--- src/rtl/add_operand_feeder_pkg.sv ---
// Types and defaults shared by the operand feeder and the 4-bit `add` benches.
package add_operand_feeder_pkg;

   localparam int unsigned ADD_WIDTH = 4;

   typedef struct packed {
      logic [ADD_WIDTH-1:0] a;
      logic [ADD_WIDTH-1:0] b;
   } pair_t;

endpackage

--- src/rtl/add_operand_feeder_sync_fifo.sv ---
// Synchronous FIFO with an occupancy output. There is no bypass path, so a push into an
// empty FIFO is only visible at the head after the edge.
module add_operand_feeder_sync_fifo #(
   parameter int unsigned DW    = 8,
   parameter int unsigned DEPTH = 4,
   localparam int unsigned PW   = $clog2(DEPTH)
) (
   input  logic          clk,
   input  logic          rst_n,
   input  logic          clear,
   input  logic          push,
   input  logic          pop,
   input  logic [DW-1:0] wdata,
   output logic [DW-1:0] rdata,
   output logic [PW:0]   level
);

   logic [DW-1:0] mem [DEPTH];
   logic [PW-1:0] wptr_q, rptr_q;
   logic [PW:0]   level_q;

   // DEPTH is a power of two, so the pointers wrap naturally.
   always_ff @(posedge clk or negedge rst_n) begin
      if (!rst_n) begin
         wptr_q  <= '0;
         rptr_q  <= '0;
         level_q <= '0;
      end else if (clear) begin
         wptr_q  <= '0;
         rptr_q  <= '0;
         level_q <= '0;
      end else begin
         if (push) wptr_q <= wptr_q + 1'b1;
         if (pop)  rptr_q <= rptr_q + 1'b1;
         if (push && !pop) begin
            level_q <= level_q + 1'b1;
         end else if (pop && !push) begin
            level_q <= level_q - 1'b1;
         end
      end
   end

   always_ff @(posedge clk) begin
      if (push && !clear) mem[wptr_q] <= wdata;
   end

   assign rdata = mem[rptr_q];
   assign level = level_q;

endmodule

--- src/rtl/add_operand_feeder.sv ---
// Buffers operand pairs for the external adder, registers its sum/carry as a result stream
// and counts carry-out events.
module add_operand_feeder
   import add_operand_feeder_pkg::*;
#(
   parameter int unsigned WIDTH = ADD_WIDTH,
   parameter int unsigned DEPTH = 4,
   parameter int unsigned CNT_W = 8
) (
   input  logic                     clk,
   input  logic                     rst_n,
   input  logic                     clear,
   input  logic                     in_valid,
   output logic                     in_ready,
   input  logic [WIDTH-1:0]         in_a,
   input  logic [WIDTH-1:0]         in_b,
   output logic [WIDTH-1:0]         num1,
   output logic [WIDTH-1:0]         num2,
   input  logic [WIDTH-1:0]         sum_in,
   input  logic                     cout_in,
   output logic                     res_valid,
   input  logic                     res_ready,
   output logic [WIDTH-1:0]         res_sum,
   output logic                     res_cout,
   output logic [CNT_W-1:0]         ovf_count,
   output logic [$clog2(DEPTH):0]   fifo_level
);

   localparam int unsigned LW = $clog2(DEPTH) + 1;
   localparam logic [LW-1:0] FULL_LEVEL = LW'(DEPTH);
   localparam logic [CNT_W-1:0] OVF_MAX = '1;

   logic              push, pop, not_empty;
   logic [2*WIDTH-1:0] head;
   logic [LW-1:0]     level;

   logic              res_valid_q;
   logic [WIDTH-1:0]  res_sum_q;
   logic              res_cout_q;
   logic [CNT_W-1:0]  ovf_q;

   add_operand_feeder_sync_fifo #(
      .DW    (2 * WIDTH),
      .DEPTH (DEPTH)
   ) u_fifo (
      .clk   (clk),
      .rst_n (rst_n),
      .clear (clear),
      .push  (push),
      .pop   (pop),
      .wdata ({in_a, in_b}),
      .rdata (head),
      .level (level)
   );

   // in_ready ignores a same-edge pop and clear, so a full FIFO never accepts.
   assign in_ready  = (level != FULL_LEVEL);
   assign not_empty = (level != '0);
   assign push      = in_valid & in_ready & ~clear;
   assign pop       = not_empty & (~res_valid_q | res_ready) & ~clear;

   assign num1 = not_empty ? head[2*WIDTH-1:WIDTH] : '0;
   assign num2 = not_empty ? head[WIDTH-1:0] : '0;

   always_ff @(posedge clk or negedge rst_n) begin
      if (!rst_n) begin
         res_valid_q <= 1'b0;
         res_sum_q   <= '0;
         res_cout_q  <= 1'b0;
         ovf_q       <= '0;
      end else if (clear) begin
         res_valid_q <= 1'b0;
         res_sum_q   <= '0;
         res_cout_q  <= 1'b0;
         ovf_q       <= '0;
      end else if (pop) begin
         res_valid_q <= 1'b1;
         res_sum_q   <= sum_in;
         res_cout_q  <= cout_in;
         if (cout_in && (ovf_q != OVF_MAX)) ovf_q <= ovf_q + 1'b1;
      end else if (res_ready) begin
         res_valid_q <= 1'b0;
      end
   end

   assign res_valid  = res_valid_q;
   assign res_sum    = res_sum_q;
   assign res_cout   = res_cout_q;
   assign ovf_count  = ovf_q;
   assign fifo_level = level;

endmodule

--- config.mk ---
export PLATFORM = asap7
export DESIGN_NAME = add_operand_feeder
export DESIGN_NICKNAME = d
export VERILOG_FILES = /design/src/rtl/add_operand_feeder_pkg.sv /design/src/rtl/add_operand_feeder_sync_fifo.sv /design/src/rtl/add_operand_feeder.sv
export SDC_FILE = /design/constraint.sdc
export NUM_CORES = 1
export LEC_CHECK = 0
export ABC_AREA = 1
export ABC_CLOCK_PERIOD_IN_PS = 420
export BUFFER_PORTS_ARGS = -buffer_cell BUFx3_ASAP7_75t_R
export CAP_MARGIN = 20
export CORE_ASPECT_RATIO = 1.5
export CORE_MARGIN = 1
export CORE_UTILIZATION = 49
export CORNER = TC
export DETAILED_ROUTE_END_ITERATION = 16
export GPL_TIMING_DRIVEN = 0
export PLACE_DENSITY = 0.8
export SETUP_SLACK_MARGIN = 15.0
export SLEW_MARGIN = 15
export SYNTH_ARGS = -nofsm -noshare
export SYNTH_HDL_FRONTEND = slang
export SYNTH_SLANG_ARGS = --single-unit
--- constraint.sdc ---
# times in ps, capacitances in fF
create_clock -name clk -period 420 [get_ports clk]
set_clock_uncertainty 20 [all_clocks]
set_input_delay 21 -clock clk [delete_from_list [all_inputs] [get_ports clk]]
set_output_delay 21 -clock clk [all_outputs]
set_load 5 [all_outputs]
# Yosys cells after proc, flatten, opt, wreduce, memory -nomap -nowiden
# Memories as Yosys holds them, arrays and structs flattened.
# Index checks and enable logic that the tools add are counted.
[word_totals]
out_inout_bits = 26
in_bits = 18
mem_bits_rw = 32
memories = 1
regBits = 21
[classes]
eq_ne = 2
muxes = 21
n_bitwise = 7
reduce_logical = 14
addsub = 5
[mem_list]
columns = ["memory", "depth", "word_bits", "read_ports", "rd_clocked_by_memory_dff", "write_ports", "line", "rtl"]
rows = [
  ["u_fifo.mem", 4, 8, 1, 0, 1, "add_operand_feeder_sync_fifo.sv:18", "logic [DW-1:0] mem [DEPTH];"],
]
[ops]
columns = ["op", "count"]
rows = [
  ["8-bit 2-to-1 mux", 3],
  ["4-bit 2-to-1 mux", 4],
  ["3-bit 2-to-1 mux", 3],
  ["3-bit nonzero test", 3],
  ["8-bit by 1-bit adder with 8-bit output (second input constant)", 1],
  ["2-bit 2-to-1 mux", 4],
  ["8-bit inequality test (second input constant)", 1],
  ["1-bit 2-to-1 mux", 7],
  ["2-bit nonzero test", 3],
  ["2-bit by 1-bit adder with 2-bit output (second input constant)", 2],
  ["1-bit AND", 4],
  ["1-bit logical AND", 4],
  ["3-bit by 1-bit adder with 3-bit output (second input constant)", 1],
  ["1-bit zero test", 3],
  ["3-bit inequality test (second input constant)", 1],
  ["3-bit by 1-bit subtractor with 3-bit output (second input constant)", 1],
  ["1-bit NOT", 2],
  ["2-bit AND reduction", 1],
  ["1-bit OR", 1],
]

# Logic depth before layout (Yosys ltp)
# Gate-level depths: netlist (run 1).
[depth]
depth_word = 8
depth_mapped = 9

# By module
# From an unflattened synthesis (run 1), not the netlist that was laid out.
[unflattened]
hier_cells = 295
area_unflattened_um2 = 41.363
[by_module_without_submodules]
columns = ["mod", "cells_each", "area_per_inst_um2", "instances", "seq_area_each_um2"]
rows = [
  ["add_operand_feeder_sync_fifo", 201, 28.431, 1, 11.985],
  ["add_operand_feeder", 94, 12.932, 1, 5.307],
]

# Least setup slack after synthesis (run 1)
# OpenSTA, ideal clock, no wires.
[synth_timing]
path_type = "register to register"
start = "reg u_fifo.level_q[1], in the netlist u_fifo.level[1]"
end = "mem u_fifo.mem[2][7]"
path_stages_with_launch = 9
required_ps = 394.3
path_slack_ps = 119.8
arrival_ps = 274.5
path_buffers = 2
path_cell_list = "DFFASRHQNx1 -> NAND2x2 -> INVx2 -> AOI21x1 -> AND3x1 -> BUFx6f -> BUFx12f -> NOR2x1 -> AO21x2"
[synth_between]
elab_chain_len = 6
[synth_rtl]
columns = ["element", "line", "rtl"]
rows = [
  ["start: declaration", "add_operand_feeder_sync_fifo.sv:20", "logic [PW:0] level_q;"],
  ["start signal: assignment", "add_operand_feeder_sync_fifo.sv:36", "level_q <= level_q + 1'b1;"],
  ["start signal: assignment", "add_operand_feeder_sync_fifo.sv:38", "level_q <= level_q - 1'b1;"],
  ["3-bit inequality test", "add_operand_feeder.sv:57", "assign in_ready = (level != FULL_LEVEL);"],
  ["1-bit AND (2 in series)", "add_operand_feeder.sv:59", "assign push = in_valid & in_ready & ~clear;"],
  ["1-bit logical AND", "add_operand_feeder_sync_fifo.sv:44", "if (push && !clear) mem[wptr_q] <= wdata;"],
  ["1-bit 2-to-1 mux", "add_operand_feeder_sync_fifo.sv:44", ""],
  ["1-bit 2-to-1 mux (not written as such)", "add_operand_feeder_sync_fifo.sv:44", ""],
  ["end: declaration", "add_operand_feeder_sync_fifo.sv:18", ""],
]
# No other way between the ends.

# Worst setup path in the final report (run 1)
[layout_timing]
start = "reg u_fifo.rptr_q[0]"
end = "out num2[1]"
[layout_between]
elab_chain_len = 2
[layout_rtl]
columns = ["element", "line", "rtl"]
rows = [
  ["start: declaration", "add_operand_feeder_sync_fifo.sv:19", "logic [PW-1:0] wptr_q, rptr_q;"],
  ["start signal: assignment", "add_operand_feeder_sync_fifo.sv:34", "if (pop) rptr_q <= rptr_q + 1'b1;"],
  ["memory 4 x 8 bit", "--", ""],
  ["4-bit 2-to-1 mux", "add_operand_feeder.sv:63", "assign num2 = not_empty ? head[WIDTH-1:0] : '0;"],
  ["end: declaration", "add_operand_feeder.sv:18", "output logic [WIDTH-1:0] num2,"],
]
# No other way between the ends.

==> results of run 1 <==
## worst max-delay path, stage by stage (launching register included)
cell,delay (ps)
DFFASRHQNx1,59
BUFx2,32
INVx1,41
BUFx2,47
AO21x1,26
AOI21x1,12
BUFx3,30
## worst max-delay path by stage
stage                                       from                          to  slack, ps
global placement     u_fifo.level[1]$_DFFE_PN0P_  u_fifo.mem[2][7]$_DFFE_PP_        102
floorplan            u_fifo.level[1]$_DFFE_PN0P_  u_fifo.mem[2][7]$_DFFE_PP_        120
finish              u_fifo.rptr_q[0]$_DFFE_PN0P_                     num2[1]         69
CTS                 u_fifo.rptr_q[0]$_DFFE_PN0P_                     num2[1]         67
detailed placement   u_fifo.level[1]$_DFFE_PN0P_  u_fifo.mem[2][7]$_DFFE_PP_         98
global route        u_fifo.rptr_q[0]$_DFFE_PN0P_                     num1[1]         59
## registers in the layout, summed over array words and instances (netlist names)
register,flops
u_fifo.level,3
u_fifo.rptr_q,2
u_fifo.mem,32
ovf_count,8
res_cout,1
u_fifo.wptr_q,2
res_valid,1
res_sum,4
## report_power, final
group	leakage [nW]	switching, mW	internal, mW
Clock	0.819	0.0477	0.0261
Combinational	30.6	0.219	0.199
Sequential	10.5	0.0439	0.244
Total	41.9	0.311	0.468
## metal layers
layer / up-vias / wire [µm]
M5: 0 / 18
M7: - / 0
M3: 119 / 441
M6: 0 / 0
M2: 1591 / 268
M4: 23 / 54
M1: 1181 / -
## cell type report
type,instances,area (µm²)
Buffer,15,2.30
Sequential cell,53,17.3
Timing Repair Buffer,96,7.61
Fill cell,410,27.4
Tap cell,80,2.33
Clock buffer,6,0.583
Multi-Input combinational cell,195,18.3
Inverter,27,1.24
Tie cell,21,0.919
Clock inverter,2,0.146
## repair_timing
item	in CTS	in global routing
setup endpoints to repair	0	0
endpoints found under the hold margin	71	0
hold buffers	54	0
## cells by family after synthesis
logic type	synth area share [%]
compound gates	25.4
buf+inv	9.05
flops	44.2
other cells	0.112
simple gates	21.3
## cell usage after synthesis (all sizes together)
library cell | instances | share of area, %
AO21 | 73 | 17
NOR2 | 48 | 11
DFFHQN | 32 | 24
INV | 27 | 3.2
NAND2 | 22 | 5.1
DFFASRHQN | 21 | 20
BUF | 15 | 5.9
AOI21 | 12 | 3.6
OAI21 | 12 | 3.6
AND2 | 6 | 1.3
OR3 | 6 | 1.3
AND3 | 5 | 1.1
AO32 | 4 | 1.2
NAND3 | 3 | 1.2
OA21 | 2 | 0.52
AND4 | 1 | 0.26
OR2 | 1 | 0.22
TIEHI | 1 | 0.11
## through the flow
stage | total power, mW | cell area (µm²) | std cells | hold slack, ps | setup WS [ps]
detailed placement | 0.688 | 46.0 | 433 | 8.53 | 97.7
global route | 0.807 | 50.7 | 495 | 3.29 | 59.2
global placement | 0.684 | 46.0 | 433 | 8.84 | 102
finish | 0.779 | 50.7 | 495 | 2.10 | 69.1
CTS | 0.781 | 50.7 | 495 | 1.84 | 66.7
floorplan | 0.603 | 40.0 | 311 | -20.2 | 120
==> results.py, run 1 <==
metrics = {
    "cells_and_area": {
        "fin_util_pct": 64.9,
        "layout_commonest_cell": "AO21x1",
        "diodes": 0,
        "drive_above_1_share_pct": 33.3,
        "nets": 432,
        "syn2layout_area_growth_pct": 29.5,
        "layout_common_cells": "AO21x1, BUFx2, NOR2x1, BUFx3, DFFHQNx1",
    },
    "clock_tree": {
        "clk_path_buf_depth": 2,
        "h-tree-depth": 2,
        "post-cts-setup-buffers": 0,
        "clk_latency_ps": 60,
        "path_clk_slew_ps": 30,
        "cts.sinks": 53,
        "cts_resized": 0,
        "cts_tree": "done",
        "cts_root_buf": "BUFx4",
        "cts_buffers": 5,
    },
    "die": {
        "ios": 44,
        "die_area_um2": 120,
        "die_h_um": 12.9,
        "coreArea_um2": 78.1,
        "fp.dieW_um": 9.30,
        "rows": 40,
        "initial_utilization_pct": 50.1,
    },
    "power": {
        "powerDensity_nw_per_um2": 15400,
        "cellLeakagePower_nw": 41.9,
        "vdd_ir_drop_max_mv": 3.82,
    },
    "routing": {
        "firstDrtPassIters": 3,
        "routedWlPerCell_um": 1.58,
        "drcViolationCount": 0,
        "drt-initial-drc-count": 37,
        "vias": 2914,
        "antenna_left": 0,
        "postRouteWirelength_um": 782,
        "viasPerCell": 5.89,
    },
    "sta": {
        "rsz0062_at_grt": "no",
        "max_freq_ghz": 2.85,
        "finalHoldViolCount": 0,
        "slew_violations": 0,
        "slew_headroom_pct": 62.3,
        "worst_pin_slew_ps": 121,
        "finalSetupTns_ps": 0,
        "finalCritPeriodShare_pct": 83.6,
        "setup_violations": 0,
        "post-route-min-period_ps": 351,
    },
    "critical_path": {
        "r2r-start": "u_fifo.level[1]$_DFFE_PN0P_",
        "reg2reg_setup_slack_ps": 75,
        "r2r_end": "u_fifo.mem[3][7]$_DFFE_PP_",
        "arrival_ps": 310,
        "worst-setup-path-type": "reg2out",
        "reg2reg_depth": 9,
        "cp.required_ps": 379,
        "critPathMaxFanout": 10,
        "startpoint_type": "flop",
        "cp-end-kind": "output port",
    },
    "status": {
        "outcome": "finished, final reports clean",
    },
    "global_routing": {
        "track_usage_pct": 8.59,
        "busiest_layer": "M3",
        "grtUsagem3_pct": 20.5,
        "overflow": 0,
        "grtUsagem2_pct": 16.0,
        "grt_pass1_vias": 2931,
        "grt_util_m4_pct": 2.76,
        "grt_pass1_wl_um": 1330,
        "grt_max_degree": 22,
    },
    "synthesis": {
        "yosysSeqAreaShare_pct": 44.2,
        "avgSynthCellArea_um2": 0.135,
        "synth_area_um2": 39.2,
        "syn_inst": 291,
        "ys_types": 25,
        "synth-seq-cells": 53,
        "synth_warnings": 1,
    },
    "placement": {
        "port_buffers": 42,
        "hpwlAfterDp_um": 549,
        "gp_congestion": 0.550,
    },
    "hold_path": {
        "hp-start": "res_ready",
        "hp-class": "in2reg",
        "hold_depth": 5,
        "whs_endpoint": "res_valid$_DFFE_PN0P_",
    },
    "flow_run": {
        "maxCapViolations": 0,
    },
}
Note: power is estimated with default switching activity, not from simulation.
==> run 2: changes to the inputs <==
--- a/config.mk
+++ b/config.mk
@@ -6,7 +6,7 @@
 export NUM_CORES = 1
 export LEC_CHECK = 0
 export ABC_AREA = 1
-export ABC_CLOCK_PERIOD_IN_PS = 420
+export ABC_CLOCK_PERIOD_IN_PS = 350
 export BUFFER_PORTS_ARGS = -buffer_cell BUFx3_ASAP7_75t_R
 export CAP_MARGIN = 20
 export CORE_ASPECT_RATIO = 1.5
==> constraint.sdc (replaced) <==
# times in ps, capacitances in fF
create_clock -name clk -period 350 [get_ports clk]
set_clock_uncertainty 20 [all_clocks]
set_input_delay 17.5 -clock clk [delete_from_list [all_inputs] [get_ports clk]]
set_output_delay 17.5 -clock clk [all_outputs]
set_load 5 [all_outputs]
==> run 2 against run 1 <==
Net effect:
- die area unchanged
- highest routed layer unchanged
- setup slack got worse by 40 ps
- routed wire length decreased by 0.38%
- largest cell class unchanged
- count of clock-buffer cells in the layout unchanged
- critical path type unchanged
- design area decreased by 0.52%
- sequential power increased by 19%
==> results.py, run 2 (synthesis gave the netlist of run 1 again) <==
metrics = {
    "die": {
        "coreArea_um2": 78.1,
        "rows": 40,
        "fp.dieW_um": 9.30,
        "die_area_um2": 120,
        "ios": 44,
        "initial_utilization_pct": 50.1,
        "die_h_um": 12.9,
    },
    "global_routing": {
        "track_usage_pct": 8.50,
        "grt_pass1_wl_um": 1310,
        "overflow": 0,
        "grt_pass1_vias": 2909,
        "grt_max_degree": 22,
    },
    "sta": {
        "rsz0062_at_grt": "no",
        "finalHoldViolCount": 0,
        "max_freq_ghz": 3.12,
        "finalSetupTns_ps": 0,
        "worst_pin_slew_ps": 97.7,
        "post-route-min-period_ps": 321,
        "slew_headroom_pct": 69.5,
        "worst_slack_ps": 29.3,
        "slew_violations": 0,
        "finalCritPeriodShare_pct": 91.6,
        "setup_violations": 0,
    },
    "critical_path": {
        "cp.required_ps": 313,
        "startpoint_type": "flop",
        "reg2reg_depth": 9,
        "arrival_ps": 283,
        "cp-end-kind": "output port",
        "worst-setup-path-type": "reg2out",
        "critPathMaxFanout": 10,
    },
    "cells_and_area": {
        "layout_commonest_cell": "AO21x1",
        "drive_above_1_share_pct": 33.0,
        "largest_reg_flops": 32,
        "largest_register": "u_fifo.mem",
        "diodes": 0,
        "syn2layout_area_growth_pct": 28.8,
        "fillers": 413,
        "layout_common_cells": "AO21x1, BUFx2, NOR2x1, BUFx3, DFFHQNx1",
        "nets": 426,
        "design_area_um2": 50.4,
    },
    "hold_path": {
        "hp-class": "in2reg",
        "hold_depth": 5,
    },
    "clock_tree": {
        "clk_path_buf_depth": 2,
        "cts_buffers": 5,
        "clk_latency_ps": 60,
        "cts.sinks": 53,
        "h-tree-depth": 2,
        "cts_root_buf": "BUFx4",
        "cts_tree": "done",
        "path_clk_slew_ps": 30,
    },
    "status": {
        "outcome": "finished, final reports clean",
    },
    "flow_run": {
        "maxCapViolations": 0,
    },
    "placement": {
        "gp_congestion": 0.550,
        "placement.cell_area_um2": 46.0,
        "hpwlAfterDp_um": 549,
        "port_buffers": 42,
        "dp_slack_ps": 27.7,
    },
    "routing": {
        "antenna_left": 0,
        "firstDrtPassIters": 3,
        "postRouteWirelength_um": 779,
        "drt-initial-drc-count": 35,
        "vias": 2909,
        "routedWlPerCell_um": 1.59,
        "viasPerCell": 5.95,
        "drcViolationCount": 0,
    },
    "power": {
        "cellLeakagePower_nw": 41.8,
        "vdd_ir_drop_max_mv": 4.41,
        "total_power_uw": 927,
        "powerDensity_nw_per_um2": 18400,
    },
}
==> run 2: cell count changes in the layout (fill, tap and decap cells not counted), sizes merged <==
cell  delta
BUF      -6
==> run 2: worst max-delay path, cell delays in order (launching register included) <==
cell and delay (ps):
DFFASRHQNx1 59, BUFx2 33, BUFx2 39, AO21x1 28
AO21x1 24, AOI21x1 11, BUFx3 27
==> run 2: repair_timing <==
action	CTS	global route
hold endpoints to repair	71	0
setup buffers	0	1
cloned	0	0
hold buffers	47	0
setup endpoints to repair	8	14
resized for setup	1	3
==> run 2: through the flow <==
stage / util (%) / cells / hold slack [ps]
after floorplan: - / 311 / -23.7
after global placement: 58.9 / 433 / 5.34
after detailed placement: 58.9 / 433 / 5.03
after CTS: 64.3 / 488 / 2.07
after global routing: 64.6 / 489 / 4.76
final: 64.6 / 489 / 3.03
==> run 2: power breakdown <==
part / leakage, nW / switching, mW / internal, mW
clock: 0.819 / 0.0578 / 0.0313
combinational: 30.5 / 0.265 / 0.231
sequential: 10.5 / 0.0500 / 0.292
==> run 2: layout make-up <==
cell class / instances / area [µm²] / area share, %
Buffer: 15 / 2.32 / 4.60
Clock buffer: 6 / 0.583 / 1.16
Clock inverter: 2 / 0.146 / 0.289
Inverter: 27 / 1.27 / 2.51
Multi-Input combinational cell: 195 / 18.3 / 36.4
Sequential cell: 53 / 17.3 / 34.3
Tap cell: 80 / 2.33 / 4.62
Tie cell: 21 / 0.919 / 1.82
Timing Repair Buffer: 90 / 7.25 / 14.4
==> run 2: final timing paths <==
check	to	slack, ps	from
max	num2[2]	29	u_fifo.rptr_q[0]$_DFFE_PN0P_
min	u_fifo.wptr_q[0]$_DFFE_PN0P_	3	in_valid
max reg2reg	u_fifo.mem[3][6]$_DFFE_PP_	33	u_fifo.level[1]$_DFFE_PN0P_
min reg2reg	res_cout$_DFFE_PN0P_	50	res_cout$_DFFE_PN0P_
max in group asynchronous	res_sum[2]$_DFFE_PN0P_	275	rst_n
min in group asynchronous	ovf_count[5]$_DFFE_PN0P_	7	rst_n
==> run 2: metal layers <==
| layer | vias up | track usage [%] | routed length (µm) | part of all wire, % |
|---|---|---|---|---|
| M7 | - | 0 | 0 | 0 |
| M5 | 0 | 2.18 | 18 | 2.3 |
| M1 | 1169 | - | - | - |
| M6 | 0 | 0 | 0 | 0 |
| M4 | 24 | 2.76 | 61 | 7.8 |
| M3 | 125 | 20.3 | 437 | 56 |
| M2 | 1591 | 15.7 | 261 | 34 |
==> run 3: changes to the inputs <==
--- a/config.mk
+++ b/config.mk
@@ -9,14 +9,13 @@
 export ABC_CLOCK_PERIOD_IN_PS = 350
 export BUFFER_PORTS_ARGS = -buffer_cell BUFx3_ASAP7_75t_R
 export CAP_MARGIN = 20
-export CORE_ASPECT_RATIO = 1.5
 export CORE_MARGIN = 1
 export CORE_UTILIZATION = 49
 export CORNER = TC
 export DETAILED_ROUTE_END_ITERATION = 16
 export GPL_TIMING_DRIVEN = 0
 export PLACE_DENSITY = 0.8
-export SETUP_SLACK_MARGIN = 15.0
+export SETUP_SLACK_MARGIN = 50.0
 export SLEW_MARGIN = 15
 export SYNTH_ARGS = -nofsm -noshare
 export SYNTH_HDL_FRONTEND = slang
==> run 3 against run 2 <==
Net effect:
- first-iteration DRC count up 37%
- critical path depth did not move
- cell count up 3.1%
- total power is 5.0% higher
- non-clock buffer count rose by 30
- register-to-register slack better by 16 ps
- die area shrank 0.62%
- setup slack better by 18 ps
- hold slack got worse by 1.4 ps
- critical path type unchanged
- critical endpoint unchanged
==> results.py, run 3 (synthesis gave the netlist of run 1 again) <==
metrics = {
    "global_routing": {
        "grt_max_degree": 22,
        "grt_pass1_vias": 2854,
        "overflow": 0,
        "track_usage_pct": 8.13,
        "grt_pass1_wl_um": 1280,
    },
    "cells_and_area": {
        "drive_above_1_share_pct": 38.0,
        "layout_common_cells": "AO21x1, BUFx3, BUFx2, NOR2x1, DFFHQNx1",
        "syn2layout_area_growth_pct": 36.5,
        "nets": 457,
        "fin_util_pct": 69.4,
        "layout_commonest_cell": "AO21x1",
        "largest_register": "u_fifo.mem",
        "largest_reg_flops": 32,
        "diodes": 0,
    },
    "power": {
        "switchingPower_uw": 393,
        "power_frac_seq_pct": 35.3,
        "cellLeakagePower_nw": 48.2,
        "vdd_ir_drop_max_mv": 5.09,
        "powerDensity_nw_per_um2": 18200,
        "combPwrFrac_pct": 56.3,
        "power_frac_clock_pct": 8.4,
        "p_int_uw": 580,
        "p_sw_share_pct": 40.3,
        "total_power_uw": 973,
    },
    "critical_path": {
        "cp.required_ps": 313,
        "path_cells": "BUFx6f, BUFx12f, AO21x1, AO21x1, AOI21x1, BUFx3",
        "cp-end-kind": "output port",
        "startpoint_type": "flop",
        "worst-setup-path-type": "reg2out",
        "critPathMaxFanout": 10,
        "max_stage_delay_ps": 71,
        "slowest_stage": "DFFASRHQNx1",
        "cpMostUsedCell": "AO21x1",
        "arrival_ps": 265,
    },
    "die": {
        "die_h_um": 10.9,
        "die_area_um2": 120,
        "fp.dieW_um": 10.9,
        "initial_utilization_pct": 50.9,
        "rows": 32,
        "coreArea_um2": 77.0,
        "ios": 44,
    },
    "clock_tree": {
        "h-tree-depth": 2,
        "cts_root_buf": "BUFx2",
        "path_clk_slew_ps": 51,
        "cts_tree": "done",
        "cts.sinks": 53,
        "clk_path_buf_depth": 2,
        "cts_buffers": 5,
        "clk_latency_ps": 61,
    },
    "sta": {
        "rsz0062_at_grt": "yes",
        "post-route-min-period_ps": 302,
        "worst_pin_slew_ps": 95.4,
        "setup_violations": 0,
        "slew_violations": 0,
        "finalSetupTns_ps": 0,
        "max_freq_ghz": 3.31,
        "finalHoldViolCount": 0,
        "finalCritPeriodShare_pct": 86.3,
        "slew_headroom_pct": 70.2,
    },
    "status": {
        "outcome": "finished, final reports clean",
    },
    "routing": {
        "drt-initial-drc-count": 48,
        "viasPerCell": 6.17,
        "routedWlPerCell_um": 1.66,
        "postRouteWirelength_um": 839,
        "firstDrtPassIters": 3,
        "drcViolationCount": 0,
        "vias": 3109,
        "antenna_left": 0,
    },
    "placement": {
        "port_buffers": 42,
        "hpwlAfterDp_um": 519,
        "gp_congestion": 0.541,
    },
    "flow_run": {
        "maxCapViolations": 0,
    },
    "hold_path": {
        "hp-class": "in2reg",
    },
}
## run 3: critical path, delay by kind of cell (launching register included)
family                 cells  cell delay [ps]
AO/OA/AOI/OAI              3               58
flip-flops                 1               71
buffers and inverters      3               73
## run 3: metrics by stage
stage | area, µm² | instances | setup slack, ps | hold WS [ps]
after floorplan | 40.0 | 311 | 50.0 | -23.7
after global placement | 45.6 | 417 | 30.0 | 5.10
after detailed placement | 45.6 | 417 | 27.0 | 5.64
after CTS | 50.5 | 478 | 39.1 | 0.141
after global routing | 53.5 | 504 | 36.1 | 2.17
final | 53.5 | 504 | 47.8 | 1.63
## run 3: layer usage
metal | wire (µm) | GRT usage, % | share of wire, %
M2 | 307 | 17.8 | 37
M5 | 30 | 2.69 | 3.6
M6 | 0 | 0 | 0
M7 | 0 | 0 | 0
M3 | 428 | 16.7 | 51
M4 | 73 | 2.23 | 8.7
## run 3: repair_timing
item	4_1_cts	5_1_grt
endpoints found under the hold margin	73	2
gates resized for setup	13	10
hold buffers	49	2
gates cloned	0	2
setup buffers	4	22
pin swaps	1	10
setup endpoints to repair	56	49
## run 3: path summary, 6_finish.rpt
check | start | to | slack, ps | cells after the start
setup / recovery | u_fifo.rptr_q[0]$_DFFE_PN0P_ | num2[2] | 48 | 6
hold / removal | cout_in | res_cout$_DFFE_PN0P_ | 2 | 5
setup reg to reg | u_fifo.level[0]$_DFFE_PN0P_ | ovf_count[5]$_DFFE_PN0P_ | 49 | 7
hold reg to reg | res_cout$_DFFE_PN0P_ | res_cout$_DFFE_PN0P_ | 48 | 2
max in group asynchronous | rst_n | ovf_count[6]$_DFFE_PN0P_ | 277 | 5
min in group asynchronous | rst_n | ovf_count[0]$_DFFE_PN0P_ | 3 | 5
## run 3: power by group through the flow
stage / Combinational, mW / Clock (mW) / Sequential, mW
after floorplan: 0.377 / 0 / 0.347
after global placement: 0.468 / 0 / 0.352
after detailed placement: 0.472 / 0 / 0.353
after CTS: 0.506 / 0.0818 / 0.342
after global routing: 0.568 / 0.0868 / 0.347
final: 0.548 / 0.0819 / 0.343
## run 3: final cells by class
class                      count  area [µm²]
timing repair buffer         120        10.1
fill                         362        23.5
tap                           64        1.87
buffer                        15        2.74
inverter                      27        1.30
tie                           21       0.919
clock inverter                 2       0.175
multi-input combinational    196        18.5
clock buffer                   6       0.481
sequential                    53        17.3
